<file path="src/rtl/unsigned_mul_8x8_ha_array_reducer_if.sv">
// Bus between the half-adder array front-end, this reducer and the product consumer.
// Handshake: a transfer happens on a rising edge where valid and ready are both 1; a
// producer holds valid and its data until that edge, and ready may depend on the other side's state.
interface unsigned_mul_8x8_ha_array_reducer_if;
  logic        in_valid;
  logic        in_ready;
  logic [6:0]  ha_array_0_b;
  logic [6:0]  ha_array_1_b;
  logic [6:0]  ha_array_2_b;
  logic [6:0]  ha_array_3_b;
  logic [8:0]  ha_array_0_t;
  logic [8:0]  ha_array_1_t;
  logic [8:0]  ha_array_2_t;
  logic [8:0]  ha_array_3_t;
  logic        out_valid;
  logic        out_ready;
  logic [15:0] product;
  logic [16:0] sum_full;
  logic        ovf;

  modport master (
    output in_valid, ha_array_0_b, ha_array_1_b, ha_array_2_b, ha_array_3_b,
           ha_array_0_t, ha_array_1_t, ha_array_2_t, ha_array_3_t, out_ready,
    input  in_ready, out_valid, product, sum_full, ovf
  );

  modport slave (
    input  in_valid, ha_array_0_b, ha_array_1_b, ha_array_2_b, ha_array_3_b,
           ha_array_0_t, ha_array_1_t, ha_array_2_t, ha_array_3_t, out_ready,
    output in_ready, out_valid, product, sum_full, ovf
  );
endinterface

</file>
<file path="src/rtl/unsigned_mul_8x8_ha_array_reducer.sv">
// Captures one set of four half-adder array pairs and sums them, APC arrays per cycle,
// into a 17-bit result held (saturated to 16 bits on product) until the consumer takes it.
module unsigned_mul_8x8_ha_array_reducer #(
  parameter int APC = 1
) (
  input  logic                                 clk,
  input  logic                                 rst,
  unsigned_mul_8x8_ha_array_reducer_if.slave   bus,
  output logic [1:0]                           dbg_state
);

  if (!(APC == 1 || APC == 2 || APC == 4)) begin : g_bad_apc
    $error("APC must be 1, 2 or 4");
  end

  typedef enum logic [1:0] {
    IDLE  = 2'd0,
    ACCUM = 2'd1,
    DONE  = 2'd2
  } state_t;

  state_t      state_q, state_d;
  logic [1:0]  idx_q, idx_d;
  logic [16:0] acc_q, acc_d;
  logic [8:0]  cap_t_q [4];
  logic [8:0]  cap_t_d [4];
  logic [6:0]  cap_b_q [4];
  logic [6:0]  cap_b_d [4];
  logic        out_valid_q, out_valid_d;
  logic [15:0] product_q, product_d;
  logic [16:0] sum_full_q, sum_full_d;
  logic        ovf_q, ovf_d;

  logic [8:0]  in_t [4];
  logic [6:0]  in_b [4];
  logic [16:0] term [4];
  logic [16:0] acc_sum;
  logic        in_ready;
  logic        accept;
  logic        last;

  assign in_t[0] = bus.ha_array_0_t;
  assign in_t[1] = bus.ha_array_1_t;
  assign in_t[2] = bus.ha_array_2_t;
  assign in_t[3] = bus.ha_array_3_t;
  assign in_b[0] = bus.ha_array_0_b;
  assign in_b[1] = bus.ha_array_1_b;
  assign in_b[2] = bus.ha_array_2_b;
  assign in_b[3] = bus.ha_array_3_b;

  // A new set is only taken when the previous product is gone or leaving this edge.
  assign in_ready = (state_q == IDLE) || ((state_q == DONE) && bus.out_ready);
  assign accept   = bus.in_valid && in_ready;
  assign last     = (idx_q == 2'(4 - APC));

  always_comb begin
    for (int k = 0; k < 4; k++) begin
      term[k] = ({8'd0, cap_t_q[k]} + {8'd0, cap_b_q[k], 2'b00}) << (2 * k);
    end
    acc_sum = acc_q;
    for (int a = 0; a < APC; a++) begin
      acc_sum = acc_sum + term[idx_q + 2'(a)];
    end

    state_d     = state_q;
    idx_d       = idx_q;
    acc_d       = acc_q;
    cap_t_d     = cap_t_q;
    cap_b_d     = cap_b_q;
    out_valid_d = out_valid_q;
    product_d   = product_q;
    sum_full_d  = sum_full_q;
    ovf_d       = ovf_q;

    case (state_q)
      IDLE: ;
      ACCUM: begin
        acc_d = acc_sum;
        idx_d = idx_q + 2'(APC);
        if (last) begin
          state_d     = DONE;
          out_valid_d = 1'b1;
          sum_full_d  = acc_sum;
          ovf_d       = acc_sum[16];
          product_d   = acc_sum[16] ? 16'hFFFF : acc_sum[15:0];
        end
      end
      DONE: begin
        if (bus.out_ready) begin
          out_valid_d = 1'b0;
          state_d     = IDLE;
        end
      end
      default: state_d = IDLE;
    endcase

    // Capture overrides the IDLE fall-back so a held in_valid runs back-to-back.
    if (accept) begin
      cap_t_d = in_t;
      cap_b_d = in_b;
      acc_d   = '0;
      idx_d   = '0;
      state_d = ACCUM;
    end
  end

  always_ff @(posedge clk) begin
    if (rst) begin
      state_q     <= IDLE;
      idx_q       <= '0;
      acc_q       <= '0;
      out_valid_q <= 1'b0;
      product_q   <= '0;
      sum_full_q  <= '0;
      ovf_q       <= 1'b0;
      for (int k = 0; k < 4; k++) begin
        cap_t_q[k] <= '0;
        cap_b_q[k] <= '0;
      end
    end else begin
      state_q     <= state_d;
      idx_q       <= idx_d;
      acc_q       <= acc_d;
      out_valid_q <= out_valid_d;
      product_q   <= product_d;
      sum_full_q  <= sum_full_d;
      ovf_q       <= ovf_d;
      cap_t_q     <= cap_t_d;
      cap_b_q     <= cap_b_d;
    end
  end

  assign bus.in_ready  = in_ready;
  assign bus.out_valid = out_valid_q;
  assign bus.product   = product_q;
  assign bus.sum_full  = sum_full_q;
  assign bus.ovf       = ovf_q;
  assign dbg_state     = state_q;

endmodule

</file>
<file path="src/flat_wrapper.sv">
// flat-port wrapper written by rule: the top's interface ports become plain ports
module unsigned_mul_8x8_ha_array_reducer_flat 
#(
  parameter int APC = 1
)
  (clk, rst, dbg_state, bus_in_valid, bus_ha_array_0_b, bus_ha_array_1_b, bus_ha_array_2_b, bus_ha_array_3_b, bus_ha_array_0_t, bus_ha_array_1_t, bus_ha_array_2_t, bus_ha_array_3_t, bus_out_ready, bus_in_ready, bus_out_valid, bus_product, bus_sum_full, bus_ovf);
  unsigned_mul_8x8_ha_array_reducer_if bus_i ();
  input  logic clk;
  input  logic rst;
  output logic [1:0] dbg_state;
  input wire logic [$bits(bus_i.in_valid)-1:0] bus_in_valid;
  input wire logic [$bits(bus_i.ha_array_0_b)-1:0] bus_ha_array_0_b;
  input wire logic [$bits(bus_i.ha_array_1_b)-1:0] bus_ha_array_1_b;
  input wire logic [$bits(bus_i.ha_array_2_b)-1:0] bus_ha_array_2_b;
  input wire logic [$bits(bus_i.ha_array_3_b)-1:0] bus_ha_array_3_b;
  input wire logic [$bits(bus_i.ha_array_0_t)-1:0] bus_ha_array_0_t;
  input wire logic [$bits(bus_i.ha_array_1_t)-1:0] bus_ha_array_1_t;
  input wire logic [$bits(bus_i.ha_array_2_t)-1:0] bus_ha_array_2_t;
  input wire logic [$bits(bus_i.ha_array_3_t)-1:0] bus_ha_array_3_t;
  input wire logic [$bits(bus_i.out_ready)-1:0] bus_out_ready;
  output wire logic [$bits(bus_i.in_ready)-1:0] bus_in_ready;
  output wire logic [$bits(bus_i.out_valid)-1:0] bus_out_valid;
  output wire logic [$bits(bus_i.product)-1:0] bus_product;
  output wire logic [$bits(bus_i.sum_full)-1:0] bus_sum_full;
  output wire logic [$bits(bus_i.ovf)-1:0] bus_ovf;
  assign bus_i.in_valid = bus_in_valid;
  assign bus_i.ha_array_0_b = bus_ha_array_0_b;
  assign bus_i.ha_array_1_b = bus_ha_array_1_b;
  assign bus_i.ha_array_2_b = bus_ha_array_2_b;
  assign bus_i.ha_array_3_b = bus_ha_array_3_b;
  assign bus_i.ha_array_0_t = bus_ha_array_0_t;
  assign bus_i.ha_array_1_t = bus_ha_array_1_t;
  assign bus_i.ha_array_2_t = bus_ha_array_2_t;
  assign bus_i.ha_array_3_t = bus_ha_array_3_t;
  assign bus_i.out_ready = bus_out_ready;
  assign bus_in_ready = bus_i.in_ready;
  assign bus_out_valid = bus_i.out_valid;
  assign bus_product = bus_i.product;
  assign bus_sum_full = bus_i.sum_full;
  assign bus_ovf = bus_i.ovf;
  unsigned_mul_8x8_ha_array_reducer #(.APC(APC)) u_core (.clk(clk), .rst(rst), .bus(bus_i), .dbg_state(dbg_state));
endmodule
</file>
<file path="config.mk">
export PLATFORM = asap7
export DESIGN_NAME = unsigned_mul_8x8_ha_array_reducer_flat
export DESIGN_NICKNAME = d
export VERILOG_FILES = /design/src/rtl/unsigned_mul_8x8_ha_array_reducer_if.sv /design/src/rtl/unsigned_mul_8x8_ha_array_reducer.sv /design/src/flat_wrapper.sv
export SDC_FILE = /design/constraint.sdc
export NUM_CORES = 1
export LEC_CHECK = 0
export ABC_AREA = 0
export BUFFER_PORTS_ARGS = -buffer_cell BUFx4_ASAP7_75t_R
export CORE_MARGIN = 1.2
export CORE_UTILIZATION = 50
export CORNER = TC
export DETAILED_ROUTE_END_ITERATION = 12
export HOLD_SLACK_MARGIN = 5.0
export PLACE_DENSITY = 0.82
export SLEW_MARGIN = 30
export SYNTH_ARGS = -nofsm -noshare
export SYNTH_HDL_FRONTEND = slang
export SYNTH_SLANG_ARGS = --single-unit
</file>
<file path="constraint.sdc">
# times in ps, capacitances in fF
create_clock -name clk -period 840 [get_ports clk]
set_clock_uncertainty 20 [all_clocks]
set_input_delay 84 -clock clk [delete_from_list [all_inputs] [get_ports clk]]
set_output_delay 84 -clock clk [all_outputs]
set_load 1 [all_outputs]
</file>
-- Word-level counts from Yosys, hierarchy flattened
Cells that the tools add are included.
- flip-flop bits (word level): 120
- input bits: 68
- output and inout port bits: 38
- word-level logic and storage cells: 54
- $add $sub $neg: 6
- magnitude comparators: 1
- eq/ne operators: 8
- multiplexer cells: 11
- bitwise logic cells: 2
- reductions and logical operators: 10
- operator list (operator ; count):
    9-bit by 9-bit adder with 10-bit output ; 4
    17-bit binary-select mux with 2-bit select ; 1
    17-bit two-way mux ; 2
    17-bit adder ; 1
    16-bit two-way mux ; 1
    3-bit AND reduction ; 3
    2-bit case mux with 3 select lines ; 1
    2-bit equality test, second input constant ; 2
    2-bit two-way mux ; 2
    2-bit by 1-bit != test with 1-bit output, second input constant ; 2
    3-bit greater-or-equal comparator, second input constant ; 1
    1-bit two-way mux ; 3
    3-bit by 1-bit != test with 1-bit output, second input constant ; 1
    3-bit by 2-bit != test with 1-bit output, second input constant ; 1
    2-bit NOT with 3-bit output ; 1
    2-bit by 1-bit adder with 2-bit output, second input constant ; 1
    2-bit by 1-bit equality test with 1-bit output, second input constant ; 1
    1-bit logical AND ; 2
    2-bit zero test ; 1
    2-bit != test, second input constant ; 1
    1-bit case mux with 2 select lines ; 1
    2-bit AND reduction ; 1
    2-bit nonzero test ; 1
    2-bit OR reduction ; 1
    other kinds (2) ; 2

-- Logic depth before layout (Yosys ltp)
Gate-level depths: netlist of the first run.
- depth after elaboration: 6
- depth in mapped cells: 22
- mapped depth without buffers: 20

-- Worst setup path before layout of the first run
No wires, ideal clock.
- kind: flip-flop to flip-flop
- start point: register u_core.cap_t_q[2] in the netlist's numbering
- end point: register u_core.product_q[10] (netlist: u_core.bus.product[10])
- library setup time: 21.5 ps
- arrival time: 560.8 ps
- required time: 798.5 ps
- slack: 237.7 ps
- cell stages (with the launch flop): 23
- buffers on the path: 2
- period minus slack after synthesis: 602.3 ps
- cells stage by stage: DFFHQNx1 -> OR2x2 -> FAx1 -> INVx1 -> MAJx2 -> MAJx2 -> INVx1 -> FAx1 -> INVx1 -> FAx1 -> XNOR2x2 -> XNOR2x2 -> OR3x1 -> INVx1 -> NOR2x1 -> NAND2x1 -> OA22x2 -> INVx1 -> AO211x2 -> OA21x2 -> BUFx6f -> BUFx12f -> AOI21x1
- longest elaborated chain between the ends: 6
- ends and longest elaborated chain (what ; line ; text):
    start: declaration ; unsigned_mul_8x8_ha_array_reducer.sv:25 ; logic [8:0] cap_t_q [4];
    start signal: assignment ; unsigned_mul_8x8_ha_array_reducer.sv:128 ; cap_t_q <= cap_t_d;
    9-bit by 9-bit adder with 10-bit output ; unsigned_mul_8x8_ha_array_reducer.sv:58 ; term[k] = ({8'd0, cap_t_q[k]} + {8'd0, cap_b_q[k], 2'b00}) << (2 * k);
    17-bit binary-select mux with 2-bit select ; unsigned_mul_8x8_ha_array_reducer.sv:62 ; acc_sum = acc_sum + term[idx_q + 2'(a)];
    17-bit two-way mux (not written as such) (2 in series) ; unsigned_mul_8x8_ha_array_reducer.sv:62 ;
    17-bit adder ; unsigned_mul_8x8_ha_array_reducer.sv:62 ;
    16-bit two-way mux ; unsigned_mul_8x8_ha_array_reducer.sv:85 ; product_d = acc_sum[16] ? 16'hFFFF : acc_sum[15:0];
    end signal: assignment ; unsigned_mul_8x8_ha_array_reducer.sv:125 ; product_q <= product_d;
    end: declaration ; unsigned_mul_8x8_ha_array_reducer.sv:30 ; logic [15:0] product_q, product_d;
No other way between the ends. The select of a mux whose other input is x is not followed.
A chain may end at the register's enable or synchronous reset.

-- Worst setup path in the final report of the first run
- start point: register u_core.idx_q[0]
- end point: register u_core.acc_q[13]
- longest elaborated chain between the ends: 5
- ends and longest elaborated chain (what ; line ; text):
    start: declaration ; unsigned_mul_8x8_ha_array_reducer.sv:23 ; logic [1:0] idx_q, idx_d;
    start signal: assignment ; unsigned_mul_8x8_ha_array_reducer.sv:122 ; idx_q <= idx_d;
    2-bit NOT with 3-bit output (not written as such) ; unsigned_mul_8x8_ha_array_reducer.sv:62 ;
    17-bit binary-select mux with 2-bit select ; unsigned_mul_8x8_ha_array_reducer.sv:62 ;
    17-bit two-way mux (not written as such) (2 in series) ; unsigned_mul_8x8_ha_array_reducer.sv:62 ;
    17-bit adder ; unsigned_mul_8x8_ha_array_reducer.sv:62 ;
    end signal: assignment ; unsigned_mul_8x8_ha_array_reducer.sv:111 ; acc_q <= '0;
    end signal: assignment ; unsigned_mul_8x8_ha_array_reducer.sv:123 ; acc_q <= acc_d;
    end: declaration ; unsigned_mul_8x8_ha_array_reducer.sv:24 ; logic [16:0] acc_q, acc_d;
No other way between the ends. The select of a mux whose other input is x is not followed.

==> out/results.ini, run 1 <==
[detailed_routing]
wirelength_um = 2050
dr.pass1.iters = 4
wl_per_cell_um = 2.07
via_per_inst = 7.42
ant_nets = 0
dr_total_vias = 7343
drc_errors = 0
drtIter0Drc = 168

[synthesis]
ys_ff_latch = 119
mappedNetlistNets = 870
synth_top_cell_by_area = DFFHQNx1
yosysSeqAreaShare = 0.328
synth.avg_cell_area_um2 = 0.134
ys_warn_count = 1
synth.distinct_cells = 49
synth_top_area_share = 0.328
syn-cell-area_um2 = 106
syn_inst = 791
netlist_top_cells_area = DFFHQNx1, OA211x2, NAND2x1, XNOR2x2, INVx1
async_reset_ff_frac = 0
synth_flop_cell = DFFHQNx1

[final_layout]
layout.nets = 950
instances_no_fill = 990
antenna-diode-count = 0
num-fill-cells = 996
final_common_cell = DFFHQNx1
multiInputGateArea_um2 = 63.3
layout_common_cells = DFFHQNx1, BUFx4, OA211x2
seq_area_um2 = 34.7
drive_gt1_frac = 0.475
area_growth_pct = 16.1

[worst_hold_path]
hold_path.class = in2reg

[floorplanning]
coreArea_um2 = 207
die_w_um = 16.9
row_count = 53
die_area_um2 = 287
start_util = 0.510
die_height_um = 16.9
boundaryPins = 106

[placed_design]
placed_cells = 955
globalplace.congestion = 0.562
portBuffers = 105
pre_cts_slack_ps = 199
hpwl_um = 1520

[cts]
cts_resized = 0
cts_buffers = 17
cts_sinks = 119
clockBufferDepth = 2
holdBufCountCts = 0
cts_tree = done
htree_num_levels = 4
worstSkewPairLatency_ps = 85
cts-root-buf = BUFx4
clk_pin_slew_ps = 15
post-cts-setup-buffer-count = 0

[power_and_ir_drop]
power_per_cell_area_mw_per_mm2 = 4180
p_leak_nw = 117
power_mw = 0.512
ir_drop_v = 0.00146

[critical_path]
max_stage_delay_ps = 56
path_max_fanout = 18
path_buf_inv = 2
critPathLaunchType = register
crit_family = compound AO/OA/AOI/OAI gates
slowest_stage = NAND2x1
crit_type = reg2reg
path_cells = BUFx3 -> NAND2x1 -> OR2x2 -> FAx1 -> INVx1 -> AOI211x1 -> OR4x1 -> AO221x1 -> AO21x1 -> OA21x2 -> FAx1 -> AO31x2 -> AO32x1 -> AO211x2 -> AO32x1 -> XOR2x2 -> NAND2x1 -> OA211x2
critical_path_required_ps = 889
cp.arrival_ps = 694
critPathCaptureType = register

[timing]
fmax_mhz = 1550
setup_viol = 0
worstMarginPinSlew_ps = 130
post-route-min-period_ps = 645
max-slew-margin-rel = 0.592
drv_slew = 0
hold_ws_ps = 14.2
fin_ws_ps = 195
final.period_utilization = 0.768
rsz0062_at_grt = false
tns_ps = 0
hold_viol = 0

[global_route]
grt_use_total = 0.0873
globalRouteOverflowTotal = 0
grt_pass1_wl_um = 3250
grt_pass1_vias = 6623
grt_start_max_net_pins = 112

[run]
max_cap_violations = 0

[outcome]
status = complete, no violations

-- area by class of cell --
cell class / count / area share
repair buffers: 112 / 0.0985
clock inverters: 6 / 0.00416
clock buffers: 26 / 0.0453
multi-input cells: 544 / 0.516
inverters: 77 / 0.0279
flip-flops and latches: 119 / 0.283
well taps: 106 / 0.0252
-- metal layers --
layer  up-vias  GRT usage  wire length, µm
M1        2892          -                -
M2        4007      0.213              845
M3         389      0.162              953
M4          55     0.0338              212
M5           0     0.0189               43
M6           0          0                0
M7           -          0                0
-- worst reg2reg max path, stage delays in order (launching register included) --
cell,delay (ps)
DFFHQNx1,48
BUFx3,38
NAND2x1,59
OR2x2,40
FAx1,27
INVx1,28
AOI211x1,23
OR4x1,40
AO221x1,35
AO21x1,24
OA21x2,19
FAx1,37
AO31x2,32
AO32x1,29
AO211x2,32
AO32x1,27
XOR2x2,33
NAND2x1,12
OA211x2,30
-- report_power, final --
part / internal [mW] / switching (mW)
registers: 0.181 / 0.0132
logic: 0.0547 / 0.0477
clock network: 0.141 / 0.0750
-- through the flow --
step,area [µm²],util
global route,123,0.592
finish,123,0.592
floorplan,106,-
detailed placement,116,0.558
CTS,122,0.588
global placement,116,0.558
-- registers in the layout, indices dropped and copies added, names as in the netlist --
register              flops
u_core.dbg_state          2
u_core.cap_t_q           36
u_core.bus.out_valid      1
u_core.cap_b_q           28
u_core.bus.product       16
u_core.idx_q              2
u_core.bus.sum_full      16
u_core.acc_q             17
u_core.bus.ovf            1
-- worst paths after layout --
path | slack (ps) | from | cells past startpoint | end
max reg2reg | 195 | u_core.idx_q[0] | 18 | u_core.acc_q[13]
min reg2reg | 39 | u_core.bus.sum_full[6] | 1 | u_core.bus.sum_full[6]
max | 195 | u_core.idx_q[0] | 18 | u_core.acc_q[13]
min | 14 | bus_out_ready | 3 | u_core.dbg_state[1]
-- cells in the mapped netlist (2+ instances only) --
library cell	n
AND2x2	37
AND3x1	13
AND4x1	5
AO211x2	4
AO21x1	37
AO221x1	3
AO31x2	2
AO32x1	6
AOI211x1	13
AOI21x1	25
AOI221x1	2
BUFx2	39
BUFx3	7
BUFx4f	2
BUFx6f	2
DFFHQNx1	119
FAx1	11
INVx1	75
MAJx2	15
NAND2x1	81
NAND3x1	4
NOR2x1	17
NOR3x1	6
OA211x2	84
OA21x2	26
OA221x2	2
OA222x2	4
OA22x2	10
OA31x2	8
OAI21x1	7
OAI22x1	5
OR2x2	31
OR3x1	20
OR4x1	9
XNOR2x1	3
XNOR2x2	31
XOR2x2	14
-- cells by family (layout without fill, tap and decap cells) --
family / Yosys count / after routing / share of synthesized area
AO/OA/AOI/OAI: 240 / 240 / 0.284
XOR/XNOR: 49 / 49 / 0.0749
adder cells (fa/ha/maj): 27 / 27 / 0.0413
flip-flops: 119 / 119 / 0.328
buffers and inverters: 128 / 221 / 0.0725
AND/OR/NAND/NOR: 228 / 228 / 0.199
No activity file was read; power rests on OpenSTA's default activity.
==> inputs of run 2 (changes only) <==
==> constraint.sdc (replaced) <==
# times in ps, capacitances in fF
create_clock -name clk -period 600 [get_ports clk]
set_clock_uncertainty 20 [all_clocks]
set_input_delay 60 -clock clk [delete_from_list [all_inputs] [get_ports clk]]
set_output_delay 60 -clock clk [all_outputs]
set_load 1 [all_outputs]
==> run 2 against run 1 <==
Total power rose by 36%. Count of clock-buffer cells in the layout down 5. Sequential power is 40% higher. Sequential cell count did not move. Cell count increased by 6.3%. Design area rose by 3.3%. Wire length up 2.4%. Highest routed layer unchanged.
==> out/results.ini, run 2 (synthesis results as in run 1) <==
[outcome]
status = complete, no violations

[timing]
setup_viol = 0
worstMarginPinSlew_ps = 137
drv_slew = 0
tns_ps = 0
final.period_utilization = 0.972
max-slew-margin-rel = 0.572
hold_ws_ps = 11.0
fin_ws_ps = 16.9
hold_viol = 0
fmax_mhz = 1710
post-route-min-period_ps = 583
rsz0062_at_grt = false

[placed_design]
globalplace.congestion = 0.566
pre_cts_slack_ps = 9.29
portBuffers = 105
hpwl_um = 1570

[global_route]
grt_start_max_net_pins = 47
busiest_layer = M2
use_m4 = 0.0307
globalRouteOverflowTotal = 0
grt_pass1_wl_um = 3370
m3_usage = 0.176
m2_usage = 0.213
grt_use_total = 0.0903
grt_pass1_vias = 7027

[power_and_ir_drop]
p_leak_nw = 121
power_per_cell_area_mw_per_mm2 = 5500
ir_drop_v = 0.00198

[detailed_routing]
route.m4.wl_um = 218
drtIter0Drc = 163
via_per_inst = 7.20
dr.pass1.iters = 4
m2_length_um = 838
dr_total_vias = 7577
drc_errors = 0
ant_nets = 0
wirelength_um = 2100
wl_per_cell_um = 2.00
wl_m3_um = 994

[cts]
cts-root-buf = BUFx4
clk_pin_slew_ps = 16
worstSkewPairLatency_ps = 84
clockBufferDepth = 2
cts_sinks = 119
cts_buffers = 17
htree_num_levels = 4
cts_tree = done

[worst_hold_path]
hold_path.class = in2reg
min_delay_path_depth = 3
worstHoldEndpoint = u_core.cap_t_q[29]
min_from = bus_ha_array_0_t[2]

[floorplanning]
die_area_um2 = 287
die_height_um = 16.9
boundaryPins = 106
row_count = 53
start_util = 0.510
coreArea_um2 = 207
die_w_um = 16.9

[final_layout]
num-fill-cells = 992
final_common_cell = DFFHQNx1
largest_registers = u_core.cap_t_q: 36 flops, u_core.cap_b_q: 28 flops, u_core.acc_q: 17 flops
antenna-diode-count = 0
largest_reg_flops = 36
layout_common_cells = DFFHQNx1, BUFx4, OA211x2
regMostFlops = u_core.cap_t_q
layout.nets = 1013
drive_gt1_frac = 0.514
area_growth_pct = 19.9

[critical_path]
critical_path_required_ps = 646
reg2reg_from = u_core.cap_t_q[29]
critPathCaptureType = register
critPathLaunchType = register
crit_type = reg2reg
cp.arrival_ps = 629
reg2reg_slack_ps = 17
path_max_fanout = 3
reg2regPathDepth = 16
r2r-end = u_core.bus.product[13]

[run]
max_cap_violations = 0

## run 2: metal layers
layer	part of all wire	vias to the layer above
M4	0.10	59
M7	0	-
M2	0.40	4082
M3	0.47	420
M1	-	3016
M5	0.024	0
M6	0	0
## run 2: cell type report
| class | instances | area [µm²] | share of cell area |
|---|---|---|---|
| clock buffers | 21 | 4.42 | 0.0349 |
| clock inverters | 10 | 1.20 | 0.00944 |
| inverters | 77 | 3.47 | 0.0274 |
| multi-input cells | 544 | 63.4 | 0.500 |
| flip-flops and latches | 119 | 34.7 | 0.274 |
| well taps | 106 | 3.09 | 0.0244 |
| repair buffers | 175 | 16.5 | 0.130 |
## run 2: repair_timing
item | CTS | global route
endpoints found under the hold margin | 69 | 0
setup endpoints to repair | 0 | 16
resized for setup | 0 | 1
hold buffers | 49 | 0
setup buffers | 0 | 5
## run 2: worst max path at each step
stage | from | endpoint | slack, ps | cells past startpoint
finish | u_core.cap_t_q[29] | u_core.bus.product[13] | 17 | 16
global route | u_core.cap_t_q[29] | u_core.acc_q[13] | 0.2 | 16
CTS | u_core.cap_b_q[0] | u_core.bus.product[7] | 3 | 20
detailed placement | u_core.cap_b_q[0] | u_core.bus.product[7] | 9 | 20
global placement | u_core.cap_t_q[2] | u_core.bus.product[6] | 19 | 20
floorplan | u_core.cap_t_q[2] | u_core.bus.product[10] | 3 | 22
## run 2: report_power, final
group	internal [mW]	total, mW	switching, mW
Clock	0.163	0.276	0.112
Combinational	0.0816	0.151	0.0689
Sequential	0.252	0.271	0.0180
## run 2: critical path, stage by stage, from the launching register on
cell and delay (ps):
DFFHQNx1 53, OR2x2 29, FAx1 41, XNOR2x2 47, AO32x1 29, OR3x2 39, AO221x1 37, AO21x1 24
OA21x2 20, FAx1 39, AO31x2 27, AO32x1 29, AO211x2 33, AO32x1 27, XOR2x2 32, AO21x1 25
AOI21x1 13
## run 2: through the flow
stage | total power [mW] | instances | area (µm²) | util
floorplan | 0.396 | 791 | 106 | -
global placement | 0.419 | 965 | 117 | 0.563
detailed placement | 0.421 | 967 | 117 | 0.565
CTS | 0.696 | 1047 | 126 | 0.609
global route | 0.714 | 1052 | 127 | 0.612
finish | 0.697 | 1052 | 127 | 0.612
==> inputs of run 3 (changes only) <==
--- a/config.mk
+++ b/config.mk
@@ -7,9 +7,12 @@
 export LEC_CHECK = 0
 export ABC_AREA = 0
 export BUFFER_PORTS_ARGS = -buffer_cell BUFx4_ASAP7_75t_R
+export CORE_ASPECT_RATIO = 0.8
 export CORE_MARGIN = 1.2
 export CORE_UTILIZATION = 50
 export CORNER = TC
+export CTS_BUF_LIST = BUFx16f_ASAP7_75t_R
+export CTS_CLUSTER_SIZE = 40
 export DETAILED_ROUTE_END_ITERATION = 12
 export HOLD_SLACK_MARGIN = 5.0
 export PLACE_DENSITY = 0.82
==> run 3 against run 2 <==
Combinational power decreased by 4%. Sequential share of layout area grew 0.74 points. Cell count down 6.3%. Critical path depth increased by 5. Design area fell by 2.6%. Count of clock-buffer cells in the layout fell by 4.
==> out/results.ini, run 3 (synthesis results as in run 1) <==
[outcome]
status = complete, no violations

[critical_path]
cp.arrival_ps = 602
path_cells = OR2x2 -> FAx1 -> INVx1 -> MAJx2 -> MAJx2 -> INVx2 -> FAx1 -> INVx1 -> FAx1 -> XNOR2x2 -> XNOR2x2 -> OR3x1 -> INVx2 -> NOR2x1 -> NAND2x1 -> OA22x2 -> INVx2 -> AO211x2 -> OA21x2 -> BUFx6f -> AOI21x1
path_max_fanout = 13
slowest_stage = DFFHQNx1
max_stage_delay_ps = 51
startpoint = u_core.cap_t_q[2]
path_buf_inv = 6
reg2regPathDepth = 21
critPathLaunchType = register
cp.depth = 21
r2r-end = u_core.bus.product[6]
crit_family = adder cells
critPathCaptureType = register
reg2reg_slack_ps = 18
critical_path_required_ps = 620
crit_end = u_core.bus.product[6]
reg2reg_from = u_core.cap_t_q[2]
crit_type = reg2reg

[final_layout]
regMostFlops = u_core.cap_t_q
final_common_cell = DFFHQNx1
largest_registers = u_core.cap_t_q: 36 flops, u_core.cap_b_q: 28 flops, u_core.acc_q: 17 flops
layout_common_cells = DFFHQNx1, BUFx4, OA211x2
drive_gt1_frac = 0.476
antenna-diode-count = 0
instances_no_fill = 986
num-fill-cells = 1009
layout.nets = 960
area_growth_pct = 16.8
largest_reg_flops = 36

[detailed_routing]
drc_errors = 0
ant_nets = 0
dr.pass1.iters = 4
wirelength_um = 2070
dr_total_vias = 7352
wl_per_cell_um = 2.10
drtIter0Drc = 172
via_per_inst = 7.46

[cts]
clockBufferDepth = 2
cts-root-buf = BUFx16f
htree_num_levels = 4
cts_resized = 0
clk_pin_slew_ps = 10
cts_buffers = 17
holdBufCountCts = 0
worstSkewPairLatency_ps = 59
cts_tree = done
cts_sinks = 119

[placed_design]
globalplace.congestion = 0.559
placed_cells = 952
hpwl_um = 1550
portBuffers = 105

[power_and_ir_drop]
ir_drop_v = 0.00390
power_per_cell_area_mw_per_mm2 = 5860
p_leak_nw = 119

[run]
max_cap_violations = 0

[floorplanning]
start_util = 0.514
die_w_um = 18.7
boundaryPins = 106
row_count = 47
die_area_um2 = 287
die_height_um = 15.4
coreArea_um2 = 206

[global_route]
grt_start_max_net_pins = 112
globalRouteOverflowTotal = 0
grt_use_total = 0.0882
grt_pass1_wl_um = 3310
grt_pass1_vias = 6819

[timing]
hold_viol = 0
tns_ps = 0
setup_viol = 0
drv_slew = 0
post-route-min-period_ps = 582
rsz0062_at_grt = false
final.period_utilization = 0.970
worstMarginPinSlew_ps = 134
fmax_mhz = 1720
max-slew-margin-rel = 0.581

[worst_hold_path]
hold_path.class = in2reg

==> run 3: worst min-delay path by stage <==
stage / slack (ps) / startpoint / cells past startpoint / end
2_1_floorplan: 36 / u_core.bus.sum_full[4] / 1 / u_core.bus.sum_full[4]
3_3_place_gp: 38 / u_core.bus.sum_full[7] / 1 / u_core.bus.sum_full[7]
3_5_place_dp: 38 / u_core.bus.sum_full[2] / 1 / u_core.bus.sum_full[2]
4_1_cts: 14 / bus_out_ready / 3 / u_core.dbg_state[1]
5_1_grt: 16 / bus_out_ready / 3 / u_core.dbg_state[1]
6_report: 17 / bus_out_ready / 3 / u_core.dbg_state[1]
==> run 3: worst min-delay path, delay by kind of cell <==
| family | cells | cell delay (ps) |
|---|---|---|
| AOI/OAI and AO/OA | 1 | 9 |
| buffers and inverters | 1 | 20 |
| and+or+nand+nor | 1 | 17 |
==> run 3: layout make-up <==
cell class | instances | area, µm² | share of cell area
Multi-Input combinational cell | 544 | 63.3 | 0.513
Sequential cell | 119 | 34.7 | 0.281
Timing Repair Buffer | 122 | 13.0 | 0.106
Clock buffer | 17 | 5.45 | 0.0442
Inverter | 77 | 3.47 | 0.0281
Tap cell | 94 | 2.74 | 0.0222
Clock inverter | 13 | 0.700 | 0.00567
==> run 3: per-stage QoR <==
stage                util  setup slack, ps  area (µm²)  power (mW)  hold WS, ps
finish              0.600             18.0         123       0.723         17.4
detailed placement  0.565             15.1         116       0.420         38.2
CTS                 0.595             9.06         122       0.722         14.1
global route        0.600            0.688         123       0.739         16.5
floorplan               -             2.76         106       0.396         36.4
global placement    0.565             21.5         116       0.419         38.5
==> run 3: report_power, final <==
part	switching, mW	leakage (nW)	internal [mW]
clock	0.107	9.26	0.197
sequential	0.0181	26.6	0.254
combinational	0.0674	83.6	0.0779
==> run 3: what timing repair did <==
item                                    4_1_cts  5_1_grt
endpoints found under the hold margin         0        0
endpoints found under the setup margin        0       13
setup buffers                                 0        1
==> run 3: metal layers <==
layer,track usage,vias to the layer above,wire length (µm)
M1,-,2907,-
M2,0.215,3961,837
M3,0.160,397,961
M4,0.0250,87,182
M5,0.0324,0,87
M6,0,0,0
M7,0,-,0
